This run uses the IHP SG13G2 PDK with a modified .lib file. The gates' delay, capacitance and power values were changed, so the results differ from those of the original IHP SG13G2. The other PDK files (.lef, .gds, wire RC) are unchanged.

--- src/rtl/gps_nav_core.sv ---
// rtl/gps_nav_core.sv - multi-channel GPS epoch averager with sequential restoring divider
// Define GPS_NAV_JUMP_DET_EN to compile in the position-jump alert; otherwise alert is tied low.
module gps_nav_core #(
  parameter int CH           = 4,
  parameter int W            = 32,
  parameter int EPOCH_CYCLES = 64,
  parameter int JUMP_THR     = 1000,
  parameter int ALERT_HOLD   = 8,
  localparam int CW          = $clog2(CH + 1)
) (
  input  logic            clk,
  input  logic            rst,
  input  logic            enable,
  input  logic [CH-1:0]   ch_valid,
  input  logic [CH*W-1:0] ch_pos,
  input  logic [CH*W-1:0] ch_vel,
  output logic [W-1:0]    position,
  output logic [W-1:0]    velocity,
  output logic [CW-1:0]   fix_count,
  output logic            fix_valid,
  output logic            out_valid,
  output logic            overrun,
  output logic            alert
);
  localparam int SW  = W + CW;
  localparam int ECW = (EPOCH_CYCLES > 1) ? $clog2(EPOCH_CYCLES) : 1;
  localparam int CIW = (CH > 1) ? $clog2(CH) : 1;
  localparam int IW  = $clog2(SW + 1);

  typedef enum logic [1:0] {S_IDLE, S_SUM, S_DIV, S_PUB} state_t;

  state_t          state_q, state_d;
  logic [ECW-1:0]  ep_cnt_q, ep_cnt_d;
  logic [W-1:0]    live_pos_q [CH], live_pos_d [CH], live_vel_q [CH], live_vel_d [CH];
  logic [W-1:0]    sh_pos_q [CH], sh_pos_d [CH], sh_vel_q [CH], sh_vel_d [CH];
  logic [CH-1:0]   live_seen_q, live_seen_d, sh_seen_q, sh_seen_d;
  logic [IW-1:0]   idx_q, idx_d;
  logic [CW-1:0]   cnt_q, cnt_d, prem_q, prem_d, vrem_q, vrem_d, prem_n, vrem_n;
  logic [SW-1:0]   psum_q, psum_d, vsum_q, vsum_d, psum_n, vsum_n;
  logic [W-1:0]    position_q, position_d, velocity_q, velocity_d;
  logic [CW-1:0]   fix_count_q, fix_count_d;
  logic            fix_valid_q, fix_valid_d, out_valid_q, out_valid_d, overrun_q, overrun_d;
  logic            epoch_end;
  logic [CIW-1:0]  sel;

  // One restoring step: remainder and quotient share a left shift, quotient bit enters at the LSB.
  function automatic logic [CW+SW-1:0] div_step(input logic [CW-1:0] rem, input logic [SW-1:0] q,
                                                input logic [CW-1:0] d);
    logic [CW:0] sh;
    logic        ge;
    sh = {rem, q[SW-1]};
    ge = (sh >= {1'b0, d});
    return {ge ? CW'(sh - {1'b0, d}) : sh[CW-1:0], q[SW-2:0], ge};
  endfunction

  assign epoch_end = enable && (ep_cnt_q == ECW'(EPOCH_CYCLES - 1));
  assign sel       = idx_q[CIW-1:0];

  always_comb begin
    ep_cnt_d    = (!enable || epoch_end) ? '0 : ep_cnt_q + 1'b1;
    live_pos_d  = live_pos_q;
    live_vel_d  = live_vel_q;
    live_seen_d = (!enable || epoch_end) ? '0 : live_seen_q;
    for (int c = 0; c < CH; c++) begin
      if (enable && ch_valid[c]) begin
        live_pos_d[c]  = ch_pos[c*W +: W];
        live_vel_d[c]  = ch_vel[c*W +: W];
        live_seen_d[c] = 1'b1;
      end
    end
  end

  always_comb begin
    state_d     = state_q;
    sh_pos_d    = sh_pos_q;
    sh_vel_d    = sh_vel_q;
    sh_seen_d   = sh_seen_q;
    idx_d       = idx_q;
    cnt_d       = cnt_q;
    psum_d      = psum_q;
    vsum_d      = vsum_q;
    prem_d      = prem_q;
    vrem_d      = vrem_q;
    position_d  = position_q;
    velocity_d  = velocity_q;
    fix_count_d = fix_count_q;
    fix_valid_d = fix_valid_q;
    out_valid_d = 1'b0;
    overrun_d   = epoch_end && (state_q != S_IDLE);
    {prem_n, psum_n} = div_step(prem_q, psum_q, cnt_q);
    {vrem_n, vsum_n} = div_step(vrem_q, vsum_q, cnt_q);
    case (state_q)
      S_IDLE: begin
        if (epoch_end) begin
          sh_pos_d  = live_pos_q;
          sh_vel_d  = live_vel_q;
          sh_seen_d = live_seen_q;
          idx_d     = '0;
          cnt_d     = '0;
          psum_d    = '0;
          vsum_d    = '0;
          state_d   = S_SUM;
        end
      end
      S_SUM: begin
        if (sh_seen_q[sel]) begin
          psum_d = psum_q + SW'(sh_pos_q[sel]);
          vsum_d = vsum_q + SW'(sh_vel_q[sel]);
          cnt_d  = cnt_q + 1'b1;
        end
        if (idx_q == IW'(CH - 1)) begin
          idx_d  = '0;
          prem_d = '0;
          vrem_d = '0;
          if (cnt_d == '0) begin
            state_d     = S_PUB;
            out_valid_d = 1'b1;
            fix_valid_d = 1'b0;
            fix_count_d = '0;
          end else begin
            state_d = S_DIV;
          end
        end else begin
          idx_d = idx_q + 1'b1;
        end
      end
      S_DIV: begin
        psum_d = psum_n;
        vsum_d = vsum_n;
        prem_d = prem_n;
        vrem_d = vrem_n;
        if (idx_q == IW'(SW - 1)) begin
          state_d     = S_PUB;
          position_d  = psum_n[W-1:0];
          velocity_d  = vsum_n[W-1:0];
          fix_count_d = cnt_q;
          fix_valid_d = 1'b1;
          out_valid_d = 1'b1;
        end else begin
          idx_d = idx_q + 1'b1;
        end
      end
      S_PUB:   state_d = S_IDLE;
      default: state_d = S_IDLE;
    endcase
  end

  always_ff @(posedge clk) begin
    live_pos_q <= live_pos_d;
    live_vel_q <= live_vel_d;
    sh_pos_q   <= sh_pos_d;
    sh_vel_q   <= sh_vel_d;
  end

  always_ff @(posedge clk) begin
    if (rst) begin
      state_q     <= S_IDLE;
      ep_cnt_q    <= '0;
      live_seen_q <= '0;
      sh_seen_q   <= '0;
      idx_q       <= '0;
      cnt_q       <= '0;
      psum_q      <= '0;
      vsum_q      <= '0;
      prem_q      <= '0;
      vrem_q      <= '0;
      position_q  <= '0;
      velocity_q  <= '0;
      fix_count_q <= '0;
      fix_valid_q <= 1'b0;
      out_valid_q <= 1'b0;
      overrun_q   <= 1'b0;
    end else begin
      state_q     <= state_d;
      ep_cnt_q    <= ep_cnt_d;
      live_seen_q <= live_seen_d;
      sh_seen_q   <= sh_seen_d;
      idx_q       <= idx_d;
      cnt_q       <= cnt_d;
      psum_q      <= psum_d;
      vsum_q      <= vsum_d;
      prem_q      <= prem_d;
      vrem_q      <= vrem_d;
      position_q  <= position_d;
      velocity_q  <= velocity_d;
      fix_count_q <= fix_count_d;
      fix_valid_q <= fix_valid_d;
      out_valid_q <= out_valid_d;
      overrun_q   <= overrun_d;
    end
  end

  assign position  = position_q;
  assign velocity  = velocity_q;
  assign fix_count = fix_count_q;
  assign fix_valid = fix_valid_q;
  assign out_valid = out_valid_q;
  assign overrun   = overrun_q;

`ifdef GPS_NAV_JUMP_DET_EN
  localparam int HW = $clog2(ALERT_HOLD + 1);

  logic [W-1:0]  prev_q, prev_d, jump;
  logic          prev_vld_q, prev_vld_d;
  logic [HW-1:0] hold_q, hold_d;

  // The new fix is visible on position_q during PUBLISH, so the compare runs there.
  always_comb begin
    prev_d     = prev_q;
    prev_vld_d = prev_vld_q;
    hold_d     = (hold_q != '0) ? hold_q - 1'b1 : hold_q;
    jump       = (position_q >= prev_q) ? position_q - prev_q : prev_q - position_q;
    if (state_q == S_PUB && fix_valid_q) begin
      if (prev_vld_q && (jump > W'(JUMP_THR))) hold_d = HW'(ALERT_HOLD);
      prev_d     = position_q;
      prev_vld_d = 1'b1;
    end
  end

  always_ff @(posedge clk) begin
    if (rst) begin
      prev_q     <= '0;
      prev_vld_q <= 1'b0;
      hold_q     <= '0;
    end else begin
      prev_q     <= prev_d;
      prev_vld_q <= prev_vld_d;
      hold_q     <= hold_d;
    end
  end

  assign alert = (hold_q != '0);
`else
  // Detector parameters stay referenced even though the detector is compiled out.
  if (JUMP_THR < 0 || ALERT_HOLD < 0) begin : g_param_guard
  end
  assign alert = 1'b0;
`endif
endmodule

--- config.mk ---
export PLATFORM = ihp-sg13g2
export DESIGN_NAME = gps_nav_core
export DESIGN_NICKNAME = d
export VERILOG_FILES = /design/src/rtl/gps_nav_core.sv
export SDC_FILE = /design/constraint.sdc
export NUM_CORES = 1
export LEC_CHECK = 0
export BUFFER_PORTS_ARGS = -buffer_cell sg13g2_buf_1
export CAP_MARGIN = 0
export CORE_MARGIN = 24
export CORE_UTILIZATION = 60
export DETAILED_ROUTE_END_ITERATION = 8
export LIB_FILES = /design/modified/sg13g2_stdcell_typ_1p20V_25C.lib
export PLACE_DENSITY = 0.85
export REMOVE_ABC_BUFFERS = 1
export SYNTH_ARGS = -nofsm -noshare
export SYNTH_HDL_FRONTEND = slang
export SYNTH_SLANG_ARGS = --single-unit
export TNS_END_PERCENT = 10
--- constraint.sdc ---
create_clock -name clk -period 11.1 [get_ports clk]
set_input_delay 2.22 -clock clk [delete_from_list [all_inputs] [get_ports clk]]
set_output_delay 2.22 -clock clk [all_outputs]
set_load 0.1 [all_outputs]
--- ihp-sg13g2_excerpts/config.mk ---
# Some lines of ihp-sg13g2/config.mk
# The design's config.mk overrides what is set with ?=.
export DONT_USE_CELLS += \
sg13g2_lgcp_1 \
sg13g2_sighold \
sg13g2_slgcp_1 \
sg13g2_dfrbp_2
export MIN_ROUTING_LAYER    ?= Metal2
export MAX_ROUTING_LAYER    ?= Metal5
--- ihp-sg13g2_excerpts/tech.lef ---
# Some lines of ihp-sg13g2/lef/sg13g2_tech.lef
LAYER Metal2
  TYPE ROUTING ;
  DIRECTION VERTICAL ;
  PITCH 0.48 ;
  WIDTH 0.20 ;
END Metal2
LAYER Metal3
  TYPE ROUTING ;
  DIRECTION HORIZONTAL ;
  PITCH 0.42 ;
  WIDTH 0.20 ;
END Metal3
LAYER Metal4
  TYPE ROUTING ;
  DIRECTION VERTICAL ;
  PITCH 0.48 ;
  WIDTH 0.20 ;
END Metal4
LAYER Metal5
  TYPE ROUTING ;
  DIRECTION HORIZONTAL ;
  PITCH 0.42 ;
  WIDTH 0.20 ;
END Metal5
# Some lines of ihp-sg13g2/lef/sg13g2_stdcell.lef
SITE CoreSite
  CLASS CORE ;
  SIZE 0.48 BY 3.78 ;
END CoreSite
--- ihp-sg13g2_excerpts/setRC.tcl ---
# Some lines of ihp-sg13g2/setRC.tcl
# kohm/um and pF/um, for estimates until the routed wires are extracted.
set_layer_rc -layer Metal2 -resistance 2.53519E-03 -capacitance 1.69121E-04
set_layer_rc -layer Metal3 -resistance 1.54329E-03 -capacitance 1.82832E-04
set_layer_rc -layer Metal4 -resistance 6.31424E-04 -capacitance 1.66454E-04
set_layer_rc -layer Metal5 -resistance 6.84051E-04 -capacitance 8.57431E-05
set_wire_rc -signal -resistance 2.07259E-03 -capacitance 1.73072E-04
set_wire_rc -clock -resistance 2.48603E-03 -capacitance 1.44812E-04
--- ihp-sg13g2_excerpts/modified/cells.lib ---
/* modified .lib (not the original values) */
/* Excerpt of the modified library that the flow read. It holds, for a selection of cell families,
   the type with the most total area after synthesis of the first run. Some cells of the worst setup
   path after layout of the first run are included. Delay tables are given for some arcs of that
   path, cut to the rows and columns near its slews and loads. Where several tables fit an arc's
   edges, the slowest sets its delay; tables that set no delay on this path are left out. Further
   tables are examples, with their first few index points only. Other cells, attributes and tables
   are omitted. */
/* /design/modified/sg13g2_stdcell_typ_1p20V_25C.lib (modified) */
library (sg13g2_stdcell_typ_1p20V_25C) {
  delay_model : table_lookup;
  capacitive_load_unit (1,pf);
  leakage_power_unit : "1pW";
  time_unit : "1ns";
  voltage_unit : "1V";
  nom_voltage : 1.2;
  power_lut_template (POWER_7x7ds1) {
    variable_1 : input_transition_time;
    variable_2 : total_output_net_capacitance;
  }
  lu_table_template (TIMING_DELAY_7x7ds1) {
    variable_1 : input_net_transition;
    variable_2 : total_output_net_capacitance;
  }
  power_lut_template (passive_POWER_7x1ds1) {
    variable_1 : input_transition_time;
  }
  cell (sg13g2_a21oi_1) {
    area : 9.072;
    cell_leakage_power : 83.5682;
    pin (Y) {
      direction : "output";
      function : "!((A1*A2)+B1)";
    }
    pin (A1) {
      direction : "input";
      capacitance : 0.00301392;
    }
    pin (A2) {
      direction : "input";
      capacitance : 0.00304949;
    }
    pin (B1) {
      direction : "input";
      capacitance : 0.00287829;
    }
  }
  cell (sg13g2_a22oi_1) {
    area : 10.8486;
    pin (Y) {
      direction : "output";
      function : "!((A1*A2)+(B1*B2))";
      timing () {
        related_pin : "B2";
        timing_sense : negative_unate;
        timing_type : combinational;
        when : "(A1 * !A2)";
        cell_fall (TIMING_DELAY_7x7ds1) {
          index_1 ("0.0966, 0.174, 0.3294");
          index_2 ("0.001, 0.0234");
          values ( \
            "0.0849874, 0.241995", \
            "0.105334, 0.293268", \
            "0.132886, 0.373535" \
          );
        }
      }
    }
    pin (A1) {
      direction : "input";
      capacitance : 0.00310361;
    }
    pin (A2) {
      direction : "input";
      capacitance : 0.00309569;
    }
    pin (B1) {
      direction : "input";
      capacitance : 0.00303787;
    }
    pin (B2) {
      direction : "input";
      capacitance : 0.00301539;
    }
  }
  cell (sg13g2_and2_1) {
    area : 9.072;
    cell_leakage_power : 134.858;
    pin (X) {
      direction : "output";
      function : "(A*B)";
      timing () {
        related_pin : "B";
        timing_sense : positive_unate;
        timing_type : combinational;
        cell_fall (TIMING_DELAY_7x7ds1) {
          index_1 ("0.0966, 0.174, 0.3294");
          index_2 ("0.001, 0.0234, 0.039");
          values ( \
            "0.139233, 0.221674, 0.272006", \
            "0.172833, 0.257201, 0.307705", \
            "0.220523, 0.309865, 0.360363" \
          );
        }
      }
    }
    pin (A) {
      direction : "input";
      capacitance : 0.00239001;
    }
    pin (B) {
      direction : "input";
      capacitance : 0.00238395;
    }
  }
  cell (sg13g2_buf_1) {
    area : 7.2576;
    cell_leakage_power : 75.0156;
    pin (X) {
      direction : "output";
      function : "A";
      timing () {
        related_pin : "A";
        timing_sense : positive_unate;
        timing_type : combinational;
        cell_rise (TIMING_DELAY_7x7ds1) {
          index_1 ("0.3294, 0.6408, 1.263, 2.5074");
          index_2 ("0.0234, 0.039, 0.0648, 0.108, 0.18");
          values ( \
            "0.383111, 0.465292, 0.600636, 0.827497, 1.20599", \
            "0.470625, 0.552101, 0.687274, 0.913291, 1.29154", \
            "0.595675, 0.677004, 0.811097, 1.03742, 1.41371", \
            "0.768601, 0.857077, 0.992864, 1.21984, 1.59848" \
          );
        }
      }
      internal_power () {
        related_pin : "A";
        rise_power (POWER_7x7ds1) {
          index_1 ("0.0186, 0.0966");
          index_2 ("0.001, 0.0234");
          values ( \
            "0.00857163, 0.00918663", \
            "0.00816458, 0.00866866" \
          );
        }
      }
    }
    pin (A) {
      direction : "input";
      capacitance : 0.00181071;
    }
  }
  cell (sg13g2_dfrbpq_1) {
    area : 48.9888;
    cell_leakage_power : 382.887;
    pin (Q) {
      direction : "output";
      function : "IQ";
      timing () {
        related_pin : "CLK";
        timing_sense : non_unate;
        timing_type : rising_edge;
        cell_rise (TIMING_DELAY_7x7ds1) {
          index_1 ("0.0186, 0.0966");
          index_2 ("0.039, 0.0648");
          values ( \
            "0.482067, 0.61287", \
            "0.551704, 0.681856" \
          );
        }
      }
    }
    pin (CLK) {
      direction : "input";
      capacitance : 0.00301895;
      internal_power () {
        rise_power (passive_POWER_7x1ds1) {
          index_1 ("0.0186, 0.0966");
          values ( \
            "0.017233, 0.0166304" \
          );
        }
      }
    }
    pin (D) {
      direction : "input";
      capacitance : 0.00154739;
    }
    pin (RESET_B) {
      direction : "input";
      capacitance : 0.00554446;
    }
    ff (IQ,IQN) {
      clear : "RESET_B'";
      clocked_on : "CLK";
      next_state : "D";
    }
  }
  cell (sg13g2_inv_1) {
    area : 5.4432;
    cell_leakage_power : 59.223;
    pin (Y) {
      direction : "output";
      function : "!(A)";
      timing () {
        related_pin : "A";
        timing_sense : negative_unate;
        timing_type : combinational;
        cell_rise (TIMING_DELAY_7x7ds1) {
          index_1 ("0.0186, 0.0966");
          index_2 ("0.001, 0.0234");
          values ( \
            "0.0281736, 0.116309", \
            "0.0545718, 0.174509" \
          );
        }
      }
    }
    pin (A) {
      direction : "input";
      capacitance : 0.00237998;
    }
  }
  cell (sg13g2_mux2_1) {
    area : 18.144;
    cell_leakage_power : 209.388;
    pin (X) {
      direction : "output";
      function : "(!S*A0)+(S*A1)";
      internal_power () {
        related_pin : "S";
        rise_power (POWER_7x7ds1) {
          index_1 ("0.0186, 0.0966, 0.174");
          index_2 ("0.001, 0.0234");
          values ( \
            "0.0106198, 0.0110651", \
            "0.010513, 0.0109357", \
            "0.0104764, 0.0108163" \
          );
        }
      }
    }
    pin (A0) {
      direction : "input";
      capacitance : 0.0030308;
    }
    pin (A1) {
      direction : "input";
      capacitance : 0.00314422;
    }
    pin (S) {
      direction : "input";
      capacitance : 0.00550484;
    }
  }
  cell (sg13g2_mux4_1) {
    area : 38.1024;
    pin (X) {
      direction : "output";
      function : "(A0*(!S0*!S1))+(A1*(S0*!S1))+(A2*(!S0*S1))+(A3*(S0*S1))";
      timing () {
        related_pin : "S0";
        timing_sense : negative_unate;
        timing_type : combinational;
        when : "(A2 * !A3 * S1)";
        cell_fall (TIMING_DELAY_7x7ds1) {
          index_1 ("0.3294, 0.6408, 1.263");
          index_2 ("0.001, 0.0234, 0.039");
          values ( \
            "0.308722, 0.392467, 0.43379", \
            "0.366464, 0.450487, 0.491674", \
            "0.450308, 0.53489, 0.57644" \
          );
        }
      }
    }
    pin (A0) {
      direction : "input";
      capacitance : 0.00303282;
    }
    pin (A1) {
      direction : "input";
      capacitance : 0.00300812;
    }
    pin (A2) {
      direction : "input";
      capacitance : 0.00303134;
    }
    pin (A3) {
      direction : "input";
      capacitance : 0.00309866;
    }
    pin (S0) {
      direction : "input";
      capacitance : 0.00899117;
    }
    pin (S1) {
      direction : "input";
      capacitance : 0.00546967;
    }
  }
  cell (sg13g2_nand2_1) {
    area : 7.2576;
    cell_leakage_power : 90.1826;
    pin (Y) {
      direction : "output";
      function : "!(A*B)";
      timing () {
        related_pin : "A";
        timing_sense : negative_unate;
        timing_type : combinational;
        cell_rise (TIMING_DELAY_7x7ds1) {
          index_1 ("0.0186, 0.0966");
          index_2 ("0.001, 0.0234, 0.039");
          values ( \
            "0.0274888, 0.105101, 0.157416", \
            "0.0528838, 0.156711, 0.210892" \
          );
        }
      }
    }
    pin (A) {
      direction : "input";
      capacitance : 0.00227988;
    }
    pin (B) {
      direction : "input";
      capacitance : 0.00235271;
    }
  }
  cell (sg13g2_nor2_1) {
    area : 7.2576;
    cell_leakage_power : 73.8019;
    pin (Y) {
      direction : "output";
      function : "!(A+B)";
      timing () {
        related_pin : "A";
        timing_sense : negative_unate;
        timing_type : combinational;
        cell_rise (TIMING_DELAY_7x7ds1) {
          index_1 ("0.0186, 0.0966");
          index_2 ("0.001, 0.0234");
          values ( \
            "0.0666972, 0.274938", \
            "0.104321, 0.324424" \
          );
        }
      }
    }
    pin (A) {
      direction : "input";
      capacitance : 0.00301027;
    }
    pin (B) {
      direction : "input";
      capacitance : 0.00288987;
    }
  }
  cell (sg13g2_o21ai_1) {
    area : 9.072;
    cell_leakage_power : 124.107;
    pin (Y) {
      direction : "output";
      function : "!((A1+A2)*B1)";
      timing () {
        related_pin : "A1";
        timing_sense : negative_unate;
        timing_type : combinational;
        cell_fall (TIMING_DELAY_7x7ds1) {
          index_1 ("0.174, 0.3294");
          index_2 ("0.0234, 0.039");
          values ( \
            "0.23518, 0.31242", \
            "0.290186, 0.376144" \
          );
        }
      }
    }
    pin (A1) {
      direction : "input";
      capacitance : 0.00364127;
    }
    pin (A2) {
      direction : "input";
      capacitance : 0.00360785;
    }
    pin (B1) {
      direction : "input";
      capacitance : 0.0034664;
    }
  }
  cell (sg13g2_or2_1) {
    area : 9.072;
    cell_leakage_power : 78.1286;
    pin (X) {
      direction : "output";
      function : "(A+B)";
      timing () {
        related_pin : "B";
        timing_sense : positive_unate;
        timing_type : combinational;
        cell_fall (TIMING_DELAY_7x7ds1) {
          index_1 ("0.0186, 0.0966");
          index_2 ("0.001, 0.0234, 0.039");
          values ( \
            "0.150529, 0.263891, 0.326639", \
            "0.20646, 0.321337, 0.384653" \
          );
        }
      }
    }
    pin (A) {
      direction : "input";
      capacitance : 0.00187625;
    }
    pin (B) {
      direction : "input";
      capacitance : 0.00174581;
    }
  }
  cell (sg13g2_tiehi) {
    area : 7.2576;
    cell_leakage_power : 33.6783;
    pin (L_HI) {
      direction : "output";
      function : "1";
    }
  }
  cell (sg13g2_xnor2_1) {
    area : 14.5152;
    cell_leakage_power : 249.302;
    pin (Y) {
      direction : "output";
      function : "!(A^B)";
      timing () {
        related_pin : "A";
        timing_sense : positive_unate;
        timing_type : combinational;
        when : "B";
        cell_rise (TIMING_DELAY_7x7ds1) {
          index_1 ("0.0186, 0.0966, 0.174");
          index_2 ("0.001, 0.0234");
          values ( \
            "0.14585, 0.281806", \
            "0.20782, 0.345746", \
            "0.25021, 0.390358" \
          );
        }
      }
    }
    pin (A) {
      direction : "input";
      capacitance : 0.00421634;
    }
    pin (B) {
      direction : "input";
      capacitance : 0.00381623;
    }
  }
}
(results with the modified .lib)
# Word level (Yosys, flattened, before mapping)
# Cells that the tools add are included.
[classes] add_sub_neg=7 magnitude_cmp=4 eq_ne=12 mux=48 bitwise=1 n_reduce_logical=27
[op_table] operator="$pmux 35 s3" count=2
[op_table] operator="$bmux 32 s2" count=2
[op_table] operator="$mux 32" count=4
[op_table] operator="$mux 35" count=3
[op_table] operator="$add 35x32->35" count=2
[op_table] operator="$mux 3" count=9
[op_table] operator="$pmux 3 s2" count=4
[op_table] operator="$mux 6" count=3
[op_table] operator="$pmux 6 s3" count=1
[op_table] operator="$reduce_bool 2->1" count=7
[op_table] operator="$add 6x1->6 const B" count=2
[op_table] operator="$eq 6x6->1 const B" count=2
[op_table] operator="$mux 1" count=12
[op_table] operator="$ne 2x2->1 const B" count=6
[op_table] operator="$reduce_and 3->1" count=3
[op_table] operator="$ge 4x3->1" count=2
[op_table] operator="$pmux 2 s4" count=1
[op_table] operator="$reduce_and 2->1" count=4
[op_table] operator="$eq 6x2->1 const B" count=1
[op_table] operator="$logic_and 1x1->1" count=6
[op_table] operator="$mux 2" count=3
[op_table] operator="$sub 3x3->3" count=2
[op_table] operator="$eq 2x2->1 const B" count=2
[op_table] operator="$mux 4" count=1
[op_table] operator="other kinds (14)" count=15
[word_totals] reg_bits=683 inputBits=263 out_inout_bits=71 elab_cells=134

# Longest topological paths before layout
# Gate-level depths: netlist of the first run.
[depth] word_depth=8 ltp_mapped=21 depth_no_buf=13

# Least setup slack after synthesis of the first run
# No wires, ideal clock.
[synth_path] kind="in2reg" from="input port enable" to="register psum_q[33]" setup_time_ns=0.218 t_arrival_ns=4.238 required_ns=10.882 path_slack_ns=6.644 path_stages=12 path_buffers=4 path_cell_list="buf_1 > nand4_1 > buf_1 > nor2b_1 > nor2b_1 > a21o_1 > buf_1 > buf_2 > nor3_1 > nand3b_1 > o21ai_1 > nand2b_1"
[synth_between] elab_chain_len=3
[synth_lines] element="start: declaration" line_no="13" source="input logic enable,"
[synth_lines] element="$logic_and 1x1->1" line_no="56" source="assign epoch_end = enable && (ep_cnt_q == ECW'(EPOCH_CYCLES - 1));"
[synth_lines] element="$ne 2x2->1 (no line)"
[synth_lines] element="$reduce_and 3->1 (no line)"
[synth_lines] element="end signal: assignment" line_no="180" source="psum_q <= psum_d;"
[synth_lines] element="end: declaration" line_no="39" source="logic [SW-1:0] psum_q, psum_d, vsum_q, vsum_d, psum_n, vsum_n;"
# Every way passes these cells.
# A chain may end at the register's enable or synchronous reset.

# Worst setup path after layout of the first run
[layout_path] from="register idx_q[0]" to="register vsum_q[25]"
[layout_between] elab_chain_len=7 word_cells_on_any_way=11 classes_between="add/sub: 1; eq/ne: 1; mux: 7; bitwise: 1; reduce/logical: 1"
[layout_lines] element="start: declaration" line_no="37" source="logic [IW-1:0] idx_q, idx_d;"
[layout_lines] element="start signal: assignment" line_no="178" source="idx_q <= idx_d;"
[layout_lines] element="$not 2->3 (implied by the code)" line_no="108" source="vsum_d = vsum_q + SW'(sh_vel_q[sel]);"
[layout_lines] element="$bmux 32 s2" line_no="108"
[layout_lines] element="$mux 32 (implied by the code) (2 in series)" line_no="108"
[layout_lines] element="$add 35x32->35" line_no="108"
[layout_lines] element="$mux 35" line_no="106" source="if (sh_seen_q[sel]) begin"
[layout_lines] element="$pmux 35 s3" line_no="92" source="case (state_q)"
[layout_lines] element="end signal: assignment" line_no="181" source="vsum_q <= vsum_d;"
[layout_lines] element="end: declaration" line_no="39"
# Parallel ways exist; a longest one is shown, timed or not. The select of a mux whose other input is x is not followed.

# Cells and area after synthesis of the first run, for the excerpt's cell types
[synth_cell_usage] lib_cell="dfrbpq_1" count=683 area_um2=33459.4
[synth_cell_usage] lib_cell="mux2_1" count=516 area_um2=9362.3
[synth_cell_usage] lib_cell="mux4_1" count=65 area_um2=2476.7
[synth_cell_usage] lib_cell="buf_1" count=227 area_um2=1647.5
[synth_cell_usage] lib_cell="nand2_1" count=213 area_um2=1545.9
[synth_cell_usage] lib_cell="a21oi_1" count=170 area_um2=1542.2
[synth_cell_usage] lib_cell="xnor2_1" count=102 area_um2=1480.6
[synth_cell_usage] lib_cell="o21ai_1" count=117 area_um2=1061.4
[synth_cell_usage] lib_cell="nor2_1" count=114 area_um2=827.4
[synth_cell_usage] lib_cell="a22oi_1" count=58 area_um2=629.2
[synth_cell_usage] lib_cell="and2_1" count=32 area_um2=290.3
[synth_cell_usage] lib_cell="inv_1" count=52 area_um2=283.0
[synth_cell_usage] lib_cell="or2_1" count=28 area_um2=254.0
[synth_cell_usage] lib_cell="tiehi" count=1 area_um2=7.3
[synth_cell_usage] lib_cell="types not in the excerpt (26)" count=379 area_um2=4906.1
[synth_cell_usage] lib_cell="total" count=2757 area_um2=59773.2

# Worst setup path after layout of the first run, arc by arc
# Extracted parasitics: loads include the wires, and delays are computed at the effective capacitance, not at the whole load.
[layout_path_start] kind="reg2reg" launch_clock_arrival_ns=0.6952
[layout_arcs] lib_cell="dfrbpq_1" arc="CLK to Q" edges="rise to rise" input_wire_delay_ns=0.0000 in_slew_ns=0.0501 load_cap_pF=0.0615 cell_delay_ns=0.6225 out_arrival_ns=1.3177
[layout_arcs] lib_cell="buf_1" arc="A to X" edges="rise to rise" input_wire_delay_ns=0.0021 in_slew_ns=0.4602 load_cap_pF=0.1135 cell_delay_ns=0.8859 out_arrival_ns=2.2057
[layout_arcs] lib_cell="buf_1" arc="A to X" edges="rise to rise" input_wire_delay_ns=0.0111 in_slew_ns=0.8777 load_cap_pF=0.0786 cell_delay_ns=0.8056 out_arrival_ns=3.0224
[layout_arcs] lib_cell="mux4_1" arc="S0 to X" edges="rise to fall" input_wire_delay_ns=0.0009 in_slew_ns=0.6135 load_cap_pF=0.0274 cell_delay_ns=0.4554 out_arrival_ns=3.4786
[layout_arcs] lib_cell="and2_1" arc="B to X" edges="fall to fall" input_wire_delay_ns=0.0012 in_slew_ns=0.1244 load_cap_pF=0.0047 cell_delay_ns=0.1651 out_arrival_ns=3.6449
[layout_arcs] lib_cell="or2_1" arc="B to X" edges="fall to fall" input_wire_delay_ns=0.0000 in_slew_ns=0.0429 load_cap_pF=0.0069 cell_delay_ns=0.1977 out_arrival_ns=3.8427
[layout_arcs] lib_cell="a21o_1" arc="B1 to X" edges="fall to fall" input_wire_delay_ns=0.0000 in_slew_ns=0.0684 load_cap_pF=0.0045 cell_delay_ns=0.1716 out_arrival_ns=4.0144
[layout_arcs] lib_cell="a221oi_1" arc="A1 to Y" edges="fall to rise" input_wire_delay_ns=0.0000 in_slew_ns=0.0463 load_cap_pF=0.0370 cell_delay_ns=0.6215 out_arrival_ns=4.6358
[layout_arcs] lib_cell="o21ai_1" arc="A2 to Y" edges="rise to fall" input_wire_delay_ns=0.0018 in_slew_ns=0.7250 load_cap_pF=0.0049 cell_delay_ns=0.1664 out_arrival_ns=4.8041
[layout_arcs] lib_cell="a221oi_1" arc="B1 to Y" edges="fall to rise" input_wire_delay_ns=0.0000 in_slew_ns=0.1351 load_cap_pF=0.0232 cell_delay_ns=0.4788 out_arrival_ns=5.2829
[layout_arcs] lib_cell="buf_1" arc="A to X" edges="rise to rise" input_wire_delay_ns=0.0006 in_slew_ns=0.4878 load_cap_pF=0.0376 cell_delay_ns=0.5018 out_arrival_ns=5.7853
[layout_arcs] lib_cell="o21ai_1" arc="A1 to Y" edges="rise to fall" input_wire_delay_ns=0.0007 in_slew_ns=0.3032 load_cap_pF=0.0256 cell_delay_ns=0.2927 out_arrival_ns=6.0787
[layout_arcs] lib_cell="a221oi_1" arc="B2 to Y" edges="fall to rise" input_wire_delay_ns=0.0006 in_slew_ns=0.2185 load_cap_pF=0.0106 cell_delay_ns=0.3657 out_arrival_ns=6.4450
[layout_arcs] lib_cell="or2_1" arc="B to X" edges="rise to rise" input_wire_delay_ns=0.0000 in_slew_ns=0.3023 load_cap_pF=0.0090 cell_delay_ns=0.2754 out_arrival_ns=6.7205
[layout_arcs] lib_cell="xnor2_1" arc="A to Y" edges="rise to rise" input_wire_delay_ns=0.0000 in_slew_ns=0.0931 load_cap_pF=0.0035 cell_delay_ns=0.2204 out_arrival_ns=6.9409
[layout_arcs] lib_cell="a22oi_1" arc="B2 to Y" edges="rise to fall" input_wire_delay_ns=0.0000 in_slew_ns=0.1719 load_cap_pF=0.0074 cell_delay_ns=0.1578 out_arrival_ns=7.0987
[layout_arcs] lib_cell="a21oi_2" arc="A2 to Y" edges="fall to rise" input_wire_delay_ns=0.0001 in_slew_ns=0.1603 load_cap_pF=0.0020 cell_delay_ns=0.1351 out_arrival_ns=7.2339
[layout_capture] t_arrival_ns=7.2339 required_ns=11.5704 path_slack_ns=4.3365

(results with the modified .lib)
==> results of run 1 <==
## area by class of cell
class                   instances  area [sq um]
clock buffers                 114          5170
fillers                      3973         26900
inverters                      52           283
multi-input cells            1718         23000
flip-flops and latches        683         33500
tie cells                     684          4960
repair buffers                552          4010
## per-layer routing
layer	vias up	wire length [microns]
Metal4	3	2910
Metal2	9926	60500
Metal3	453	50100
Metal1	11700	-
Metal5	-	24
## path summary, 6_finish.rpt
kind	startpoint	end	slack, ns
worst max-delay path	idx_q[0]$_SDFFE_PP0P_	vsum_q[25]$_SDFFE_PP0P_	4.34
worst min-delay path	live_pos_q[3]$_DFFE_PP_	sh_pos_q[3]$_DFFE_PP_	0.51
worst max register to register	idx_q[0]$_SDFFE_PP0P_	vsum_q[25]$_SDFFE_PP0P_	4.34
worst min register to register	live_pos_q[3]$_DFFE_PP_	sh_pos_q[3]$_DFFE_PP_	0.51
## placed cells by master (no fill, tap or decap), types with 3 or more instances in the layout
cell,count
a21o_1,25
a21oi_1,170
a221oi_1,49
a22oi_1,58
and2_1,32
and3_1,7
buf_1,551
buf_16,114
dfrbpq_1,683
inv_1,52
mux2_1,516
mux4_1,65
nand2_1,213
nand2b_1,21
nand3_1,36
nand3b_1,10
nand4_1,15
nor2_1,114
nor2_2,3
nor2b_1,18
nor3_1,54
nor4_1,19
nor4_2,6
o21ai_1,117
or2_1,28
or3_1,7
or4_1,5
tiehi,683
xnor2_1,102
xor2_1,21
## worst max-delay path, stage by stage (launching register included)
cell and delay, ns:
dfrbpq_1 0.62, buf_1 0.89, buf_1 0.81, mux4_1 0.46, and2_1 0.17, or2_1 0.20, a21o_1 0.17, a221oi_1 0.62
o21ai_1 0.17, a221oi_1 0.48, buf_1 0.50, o21ai_1 0.29, a221oi_1 0.37, or2_1 0.28, xnor2_1 0.22, a22oi_1 0.16
a21oi_2 0.14
## logic make-up after synthesis
logic type | synth area share (%)
compound gates | 7.18
xor+xnor | 2.99
simple gates | 8.48
buf+inv | 5.55
flops | 56.0
mux | 19.8
other cells | 0.0243
## stage by stage
step / std cells / total power, mW / setup TNS [ns] / utilization [%]
floorplan: 3137 / 5.76 / -1720.23 / -
CTS: 3803 / 8.69 / 0 / 72.5
global route: 3803 / 8.81 / 0 / 72.5
detailed placement: 3689 / 5.82 / 0 / 67.2
finish: 3803 / 8.68 / 0 / 72.5
global placement: 3689 / 5.81 / 0 / 67.2
## power groups by stage
stage	clock network (mW)	registers [mW]	logic, mW
2_1_floorplan	0	5.53	0.232
3_3_place_gp	0	5.56	0.254
3_5_place_dp	0	5.56	0.261
4_1_cts	2.94	5.48	0.264
5_1_grt	3.03	5.49	0.293
6_report	2.93	5.48	0.268
## flip-flops by register name (all words and copies together) (netlist names), 4 cells and up
register     flops
live_pos_q     128
psum_q          35
live_seen_q      4
position        32
vsum_q          35
live_vel_q     128
sh_pos_q       128
sh_vel_q       128
idx_q            6
ep_cnt_q         6
velocity        32
sh_seen_q        4
==> flow_summary.toml, run 1 <==
[global_routing]
use_metal4_pct = 0.235
antenna_found_initial = 0
grt_overflow = 0
grt_pass1_vias = 23100
grt_usage_pct = 11.1
grt_busiest_layer = "Metal2"
globalRoutemetal3Util_pct = 17.7
grt_util_metal2_pct = 27.2
grt_max_degree = 17
grt_pass1_wl_mm = 172

[place]
gp_congestion = 0.553
placed_area_sq_mm = 0.0657
hpwl_mm = 87.2
placement.io_buffers = 332
place_ws_ns = 4.39

[logic_synthesis]
avgSynthCellArea_sq_um = 21.7
ys.flop_type = "dfrbpq_1"
yosysMostFrequentCell = "dfrbpq_1"
yosysTopAreaCell = "dfrbpq_1"
synth_cell_type_count = 40
synth-seq-cells = 683
synth_area_leaders = "dfrbpq_1, mux2_1, mux4_1"
seq_area_frac_synth_pct = 56.0
synthCells = 2757
synth_top_cell_area_share_pct = 56.0
mappedNetlistArea_sq_mm = 0.0598
ys_warn_count = 1
synthTopCellsByCount = "dfrbpq_1, mux2_1, buf_1"

[outcome]
violations = "fanout limit"
outcome = "finished with violations"

[floorplanning]
rows = 82
tapCellCount = 0
core_area_sq_mm = 0.0977
die_h_microns = 364
start_util_pct = 61.2
die_w_microns = 364
ios = 334
die-area_sq_mm = 0.132

[timing]
worst_slack_ns = 4.34
fin_skew_ns = 0.0135
max_slew.worst_pin.slew_ns = 1.01
drv_fanout = 1
maxClockFrequency_mhz = 148
hold-worst-slack_ns = 0.513
max_slew_margin_pct = 59.9
fin_crit_ns = 6.76
slew_viol_final = 0
finalSetupViolations = 0
grt_setup_unrepaired = "no"
hold_viol_final = 0
post-route-period-util_pct = 60.9

[clocking]
clk_path_buf_depth = 3
cts_setup_buffers = 0
clkTransAtPathRegs_ns = 0.05
h-tree-depth = 4
cts_sinks = 683
clock_latency_ns = 0.70
ctsHoldBuffers = 0
tritoncts = "built"
numCtsBuffers = 103
cts_resized = 0
cts_root_buf = "buf_16"

[power_and_ir_drop]
pwr-share-clk_pct = 33.8
p_int_mw = 7.79
seqPwrFrac_pct = 63.1
ir_drop_uv = 2010
pwr-share-comb_pct = 3.1
p_leak_nw = 1420
cellPowerDensity_mw_per_mm2 = 122
power.switching_uw = 888
p_sw_share_pct = 10.2

[layout]
n_antenna_cell = 0
syn_to_final_growth_pct = 18.6
layout-drive-gt1-share_pct = 3.42
nNetsFinal = 4057
final_area_sq_mm = 0.0709

[drt]
ant_nets = 0
drt_iter0_markers = 1203
wl_mm = 114
vias = 22100
avgRoutedWirePerCell_microns = 29.9
drc_errors = 0
via_per_inst = 5.80
first_pass_iters = 5

[worst_hold_path]
hold_path_class = "reg2reg"
holdPathStages = 1

[worst_setup_path]
end_kind = "register"
cp_max_fo = 8
crit_path_start_kind = "register"
crit_required_ns = 11.57
rr_worst_depth = 16
arrival_ns = 7.23
critPathKind = "reg2reg"

[job]
drv_cap = 0
No activity file was read; power rests on OpenSTA's default activity.
==> run 2, diff against run 1 <==
CORE_UTILIZATION = 59   (was 60)
PLACE_DENSITY = 0.83   (was 0.85)
clock period = 6.43 ns   (was 11.1 ns; I/O delays follow)
(results with the modified .lib)
==> run 2 against run 1 <==
Against the previous run:
- the run still ends with fanout limit unresolved
- flip-flop and latch count unchanged
- register-to-register slack worse by 3.8 ns
- critical endpoint is now psum_q[19]$_SDFFE_PP0P_
- final cell count up 0.37%
- clock power up 73%
- clock skew down 0.00056 ns
- worst setup slack worse by 3.8 ns
- worst hold slack worse by 0.011 ns
- critical path depth unchanged
- highest routed layer unchanged
- via count down 0.54%
==> flow_summary.toml, run 2 (synthesized netlist as in run 1, its figures left out) <==
[outcome]
outcome = "finished with violations"
violations = "fanout limit"

[worst_setup_path]
arrival_ns = 6.36
cp_max_fo = 8
rr_worst_depth = 16
end_kind = "register"
crit_path_start_kind = "register"
crit_required_ns = 6.88
critPathKind = "reg2reg"

[layout]
syn_to_final_growth_pct = 18.8
nNetsFinal = 4071
stdcell_count = 3817
nFillCells = 4140
fin_util_pct = 71.1
final_cell_mix = "dfrbpq_1, tiehi, buf_1"
regArea_sq_mm = 0.0335
multiInputGateArea_sq_mm = 0.0230
n_antenna_cell = 0
layout-drive-gt1-share_pct = 3.69

[global_routing]
antenna_found_initial = 0
grt_pass1_wl_mm = 169
grt_overflow = 0
grt_max_degree = 17
grt_usage_pct = 10.8
grt_pass1_vias = 23000

[floorplanning]
rows = 83
die_h_microns = 366
tapCellCount = 0
ios = 334
die-area_sq_mm = 0.134
die_w_microns = 366
start_util_pct = 59.9
core_area_sq_mm = 0.0998

[place]
place_ws_ns = 0.600
gp_congestion = 0.535
placed_cells = 3703
hpwl_mm = 87.0
placement.io_buffers = 332

[clocking]
cts_resized = 0
clock_latency_ns = 0.70
cts_root_buf = "buf_16"
ctsHoldBuffers = 0
clk_path_buf_depth = 3
numCtsBuffers = 103
cts_setup_buffers = 0
clkTransAtPathRegs_ns = 0.05
tritoncts = "built"
cts_sinks = 683
h-tree-depth = 4

[power_and_ir_drop]
p_int_mw = 13.5
p_sw_share_pct = 10.2
pwr-share-comb_pct = 3.1
p_leak_nw = 1500
ir_drop_uv = 4130
seqPwrFrac_pct = 63.1
cellPowerDensity_mw_per_mm2 = 211
power_mw = 15.0
pwr-share-clk_pct = 33.8
power.switching_mw = 1.53

[timing]
hold_viol_final = 0
post-route-period-util_pct = 91.8
finalSetupViolations = 0
fin_crit_ns = 5.91
slew_viol_final = 0
worst_slack_ns = 0.525
max_slew.worst_pin.slew_ns = 0.968
fin_skew_ns = 0.0130
max_slew_margin_pct = 61.4
grt_setup_unrepaired = "no"
drv_fanout = 1
setup_tns_ns = 0
maxClockFrequency_mhz = 169

[drt]
first_pass_iters = 5
wl_mm = 112
via_per_inst = 5.75
drc_errors = 0
vias = 21900
drt_iter0_markers = 1239
wl_metal2_mm = 59.0
wl_metal4_mm = 2.83
ant_nets = 0
route.top_layer_used = "Metal5"
wl_metal3_mm = 50.0
avgRoutedWirePerCell_microns = 29.3

[job]
drv_cap = 0

[worst_hold_path]
hold_path_class = "reg2reg"
holdPathStages = 2
==> run 2: changes by cell type in the layout (fill, tap and decap cells not counted) <==
cell	delta
buf_1	+3
buf_2	+11
==> run 2: worst max-delay path, cell delays in order (launching register included) <==
cell and delay [ns]:
dfrbpq_1 0.62, buf_2 0.59, buf_2 0.58, buf_1 0.42, mux4_1 0.35, nand2_1 0.14
a21oi_1 0.08, nand2b_1 0.16, a221oi_1 0.74, nor4_1 0.27, nor4_1 0.48, a21oi_1 0.33
nor3_1 0.33, a21oi_1 0.16, xnor2_1 0.20, nand2_1 0.11, o21ai_1 0.08
==> run 2: final timing paths <==
path / slack (ns) / start / endpoint
hold reg to reg: 0.50 / live_seen_q[2]$_SDFFE_PP0P_ / live_seen_q[2]$_SDFFE_PP0P_
setup reg to reg: 0.52 / idx_q[0]$_SDFFE_PP0P_ / psum_q[19]$_SDFFE_PP0P_
setup / recovery: 0.52 / idx_q[0]$_SDFFE_PP0P_ / psum_q[19]$_SDFFE_PP0P_
hold / removal: 0.50 / live_seen_q[2]$_SDFFE_PP0P_ / live_seen_q[2]$_SDFFE_PP0P_
==> run 2: power groups by stage <==
stage / clock network (mW) / logic [mW] / registers, mW
2_1_floorplan: 0 / 0.401 / 9.55
3_3_place_gp: 0 / 0.441 / 9.60
3_5_place_dp: 0 / 0.452 / 9.60
4_1_cts: 5.08 / 0.457 / 9.47
5_1_grt: 5.23 / 0.507 / 9.48
6_report: 5.06 / 0.465 / 9.46
==> run 2: routing by layer <==
metal   global-route usage (%)  vias to the layer above
Metal3                    17.5                      404
Metal5                       0                        -
Metal1                       -                    11700
Metal2                    26.2                     9818
Metal4                   0.294                        6
==> run 2: cell type report <==
class | count | share of cell area [%]
clock buffers | 114 | 7.28
inverters | 52 | 0.399
repair buffers | 566 | 5.82
multi-input cells | 1718 | 32.4
tie cells | 684 | 6.99
flip-flops and latches | 683 | 47.1
==> run 2: per-stage QoR <==
| stage | hold slack [ns] | area (sq um) |
|---|---|---|
| final | 0.502 | 71000 |
| after global routing | 0.516 | 71000 |
| after CTS | 0.495 | 71000 |
| after detailed placement | 0.469 | 65800 |
| after global placement | 0.460 | 65800 |
| after floorplan | 0.445 | 61700 |
==> run 3, diff against run 2 <==
PLACE_DENSITY = 0.81   (was 0.83)
(results with the modified .lib)
==> run 3 against run 2 <==
Against the previous run:
- the run still ends with fanout limit unresolved
- global-route usage rose by 0.13 points
- final cell count fell by 0.21%
- non-clock buffer count fell by 8
- clock-buffer cell count did not move
==> flow_summary.toml, run 3 (synthesized netlist as in run 1, its figures left out) <==
[clocking]
h-tree-depth = 4
numCtsBuffers = 103
clk_path_buf_depth = 3
clock_latency_ns = 0.70
ctsHoldBuffers = 0
cts_sinks = 683
tritoncts = "built"
cts_root_buf = "buf_16"
cts_resized = 0
clkTransAtPathRegs_ns = 0.05
cts_setup_buffers = 0

[worst_setup_path]
crit_path_start_kind = "register"
endpoint = "psum_q[19]$_SDFFE_PP0P_"
cp_max_fo = 8
crit_required_ns = 6.87
critPathLaunch = "idx_q[0]$_SDFFE_PP0P_"
reg2reg_setup_slack_ns = 0.71
r2r-start = "idx_q[0]$_SDFFE_PP0P_"
arrival_ns = 6.16
timing.rr.end = "psum_q[19]$_SDFFE_PP0P_"
critPathKind = "reg2reg"
rr_worst_depth = 17
end_kind = "register"

[floorplanning]
ios = 334
rows = 83
die_h_microns = 366
die_w_microns = 366
start_util_pct = 59.9
die-area_sq_mm = 0.134
tapCellCount = 0
core_area_sq_mm = 0.0998

[timing]
drv_fanout = 1
fin_skew_ns = 0.0229
max_slew_margin_pct = 62.4
max_slew.worst_pin.slew_ns = 0.942
maxClockFrequency_mhz = 175
post-route-period-util_pct = 88.9
grt_setup_unrepaired = "no"
slew_viol_final = 0
hold_viol_final = 0
fin_crit_ns = 5.72
worst_slack_ns = 0.711
finalSetupViolations = 0

[drt]
via_per_inst = 5.83
first_pass_iters = 5
wl_metal4_mm = 3.15
avgRoutedWirePerCell_microns = 29.7
drc_errors = 0
ant_nets = 0
wl_mm = 113
drt_iter0_markers = 1181
wl_metal3_mm = 50.3
wl_metal2_mm = 59.7
vias = 22200

[power_and_ir_drop]
seqPwrFrac_pct = 63.2
pwr-share-clk_pct = 33.7
p_int_mw = 13.5
p_leak_nw = 1500
cellPowerDensity_mw_per_mm2 = 211
p_sw_share_pct = 10.2
power.switching_mw = 1.52
ir_drop_uv = 4220
pwr-share-comb_pct = 3.1

[layout]
nNetsFinal = 4063
nFillCells = 4122
final_cell_mix = "dfrbpq_1, tiehi, buf_1"
syn_to_final_growth_pct = 18.7
fin_util_pct = 71.0
n_antenna_cell = 0
layout-drive-gt1-share_pct = 3.73

[job]
drv_cap = 0

[global_routing]
antenna_found_initial = 0
grt_pass1_vias = 23100
grt_max_degree = 17
grt_pass1_wl_mm = 170
grt_usage_pct = 10.9
grt_overflow = 0

[place]
place_ws_ns = 0.847
placement.io_buffers = 332
hpwl_mm = 86.9
gp_congestion = 0.544

[outcome]
violations = "fanout limit"
outcome = "finished with violations"

[worst_hold_path]
hold_path_class = "reg2reg"
==> run 3: changes by cell type in the layout (fill, tap and decap cells not counted), sizes merged <==
cell  previous run  this run
buf            680       672
==> run 3: per-stage QoR <==
step	instances	cell area, sq um	total power [mW]	hold WS [ns]	TNS (ns)
final	3809	70900	15.0	0.500	0
after global routing	3809	70900	15.2	0.519	0
after CTS	3809	70900	15.0	0.493	0
after detailed placement	3695	65800	10.1	0.467	0
after global placement	3695	65800	10.0	0.463	0
after floorplan	3137	61700	9.95	0.445	-2810.10
==> run 3: routing by layer <==
layer / GRT usage, % / up-vias / share of wire (%)
Metal3: 17.7 / 520 / 44
Metal4: 0.120 / 2 / 2.8
Metal1: - / 11700 / -
Metal5: 0 / - / 0.0053
Metal2: 26.7 / 9974 / 53
==> run 3: cell type report <==
cell class	count	area [sq um]	area share [%]
Multi-Input combinational cell	1718	23000	32.4
Inverter	52	283	0.399
Timing Repair Buffer	558	4070	5.74
Tie cell	684	4960	7.00
Sequential cell	683	33500	47.2
Clock buffer	114	5170	7.29
==> run 3: power groups by stage <==
stage	registers, mW	clock network [mW]	logic, mW
after floorplan	9.55	0	0.401
after CTS	9.46	5.08	0.455
after global routing	9.48	5.23	0.505
final	9.46	5.05	0.464
after detailed placement	9.60	0	0.450
after global placement	9.59	0	0.441
==> run 3: worst min-delay path by stage <==
stage	depth (start not counted)	endpoint	slack, ns	from
2_1_floorplan	2	live_seen_q[0]$_SDFFE_PP0P_	0.44	live_seen_q[0]$_SDFFE_PP0P_
5_1_grt	1	sh_pos_q[90]$_DFFE_PP_	0.52	live_pos_q[90]$_DFFE_PP_
3_3_place_gp	2	live_seen_q[0]$_SDFFE_PP0P_	0.46	live_seen_q[0]$_SDFFE_PP0P_
3_5_place_dp	2	live_seen_q[0]$_SDFFE_PP0P_	0.47	live_seen_q[0]$_SDFFE_PP0P_
4_1_cts	2	live_seen_q[0]$_SDFFE_PP0P_	0.49	live_seen_q[0]$_SDFFE_PP0P_
6_report	2	live_seen_q[0]$_SDFFE_PP0P_	0.50	live_seen_q[0]$_SDFFE_PP0P_
==> run 3: critical path, cell delays in order (launching register included) <==
cell	delay [ns]
dfrbpq_1	0.38
buf_2	0.43
buf_2	0.55
buf_1	0.45
mux4_1	0.31
buf_1	0.27
inv_1	0.12
a21oi_1	0.12
nand2b_1	0.17
a221oi_1	0.71
nor4_1	0.26
nor4_1	0.51
a21oi_1	0.36
nor3_1	0.30
a21oi_1	0.15
xnor2_1	0.20
nand2_1	0.11
o21ai_1	0.08
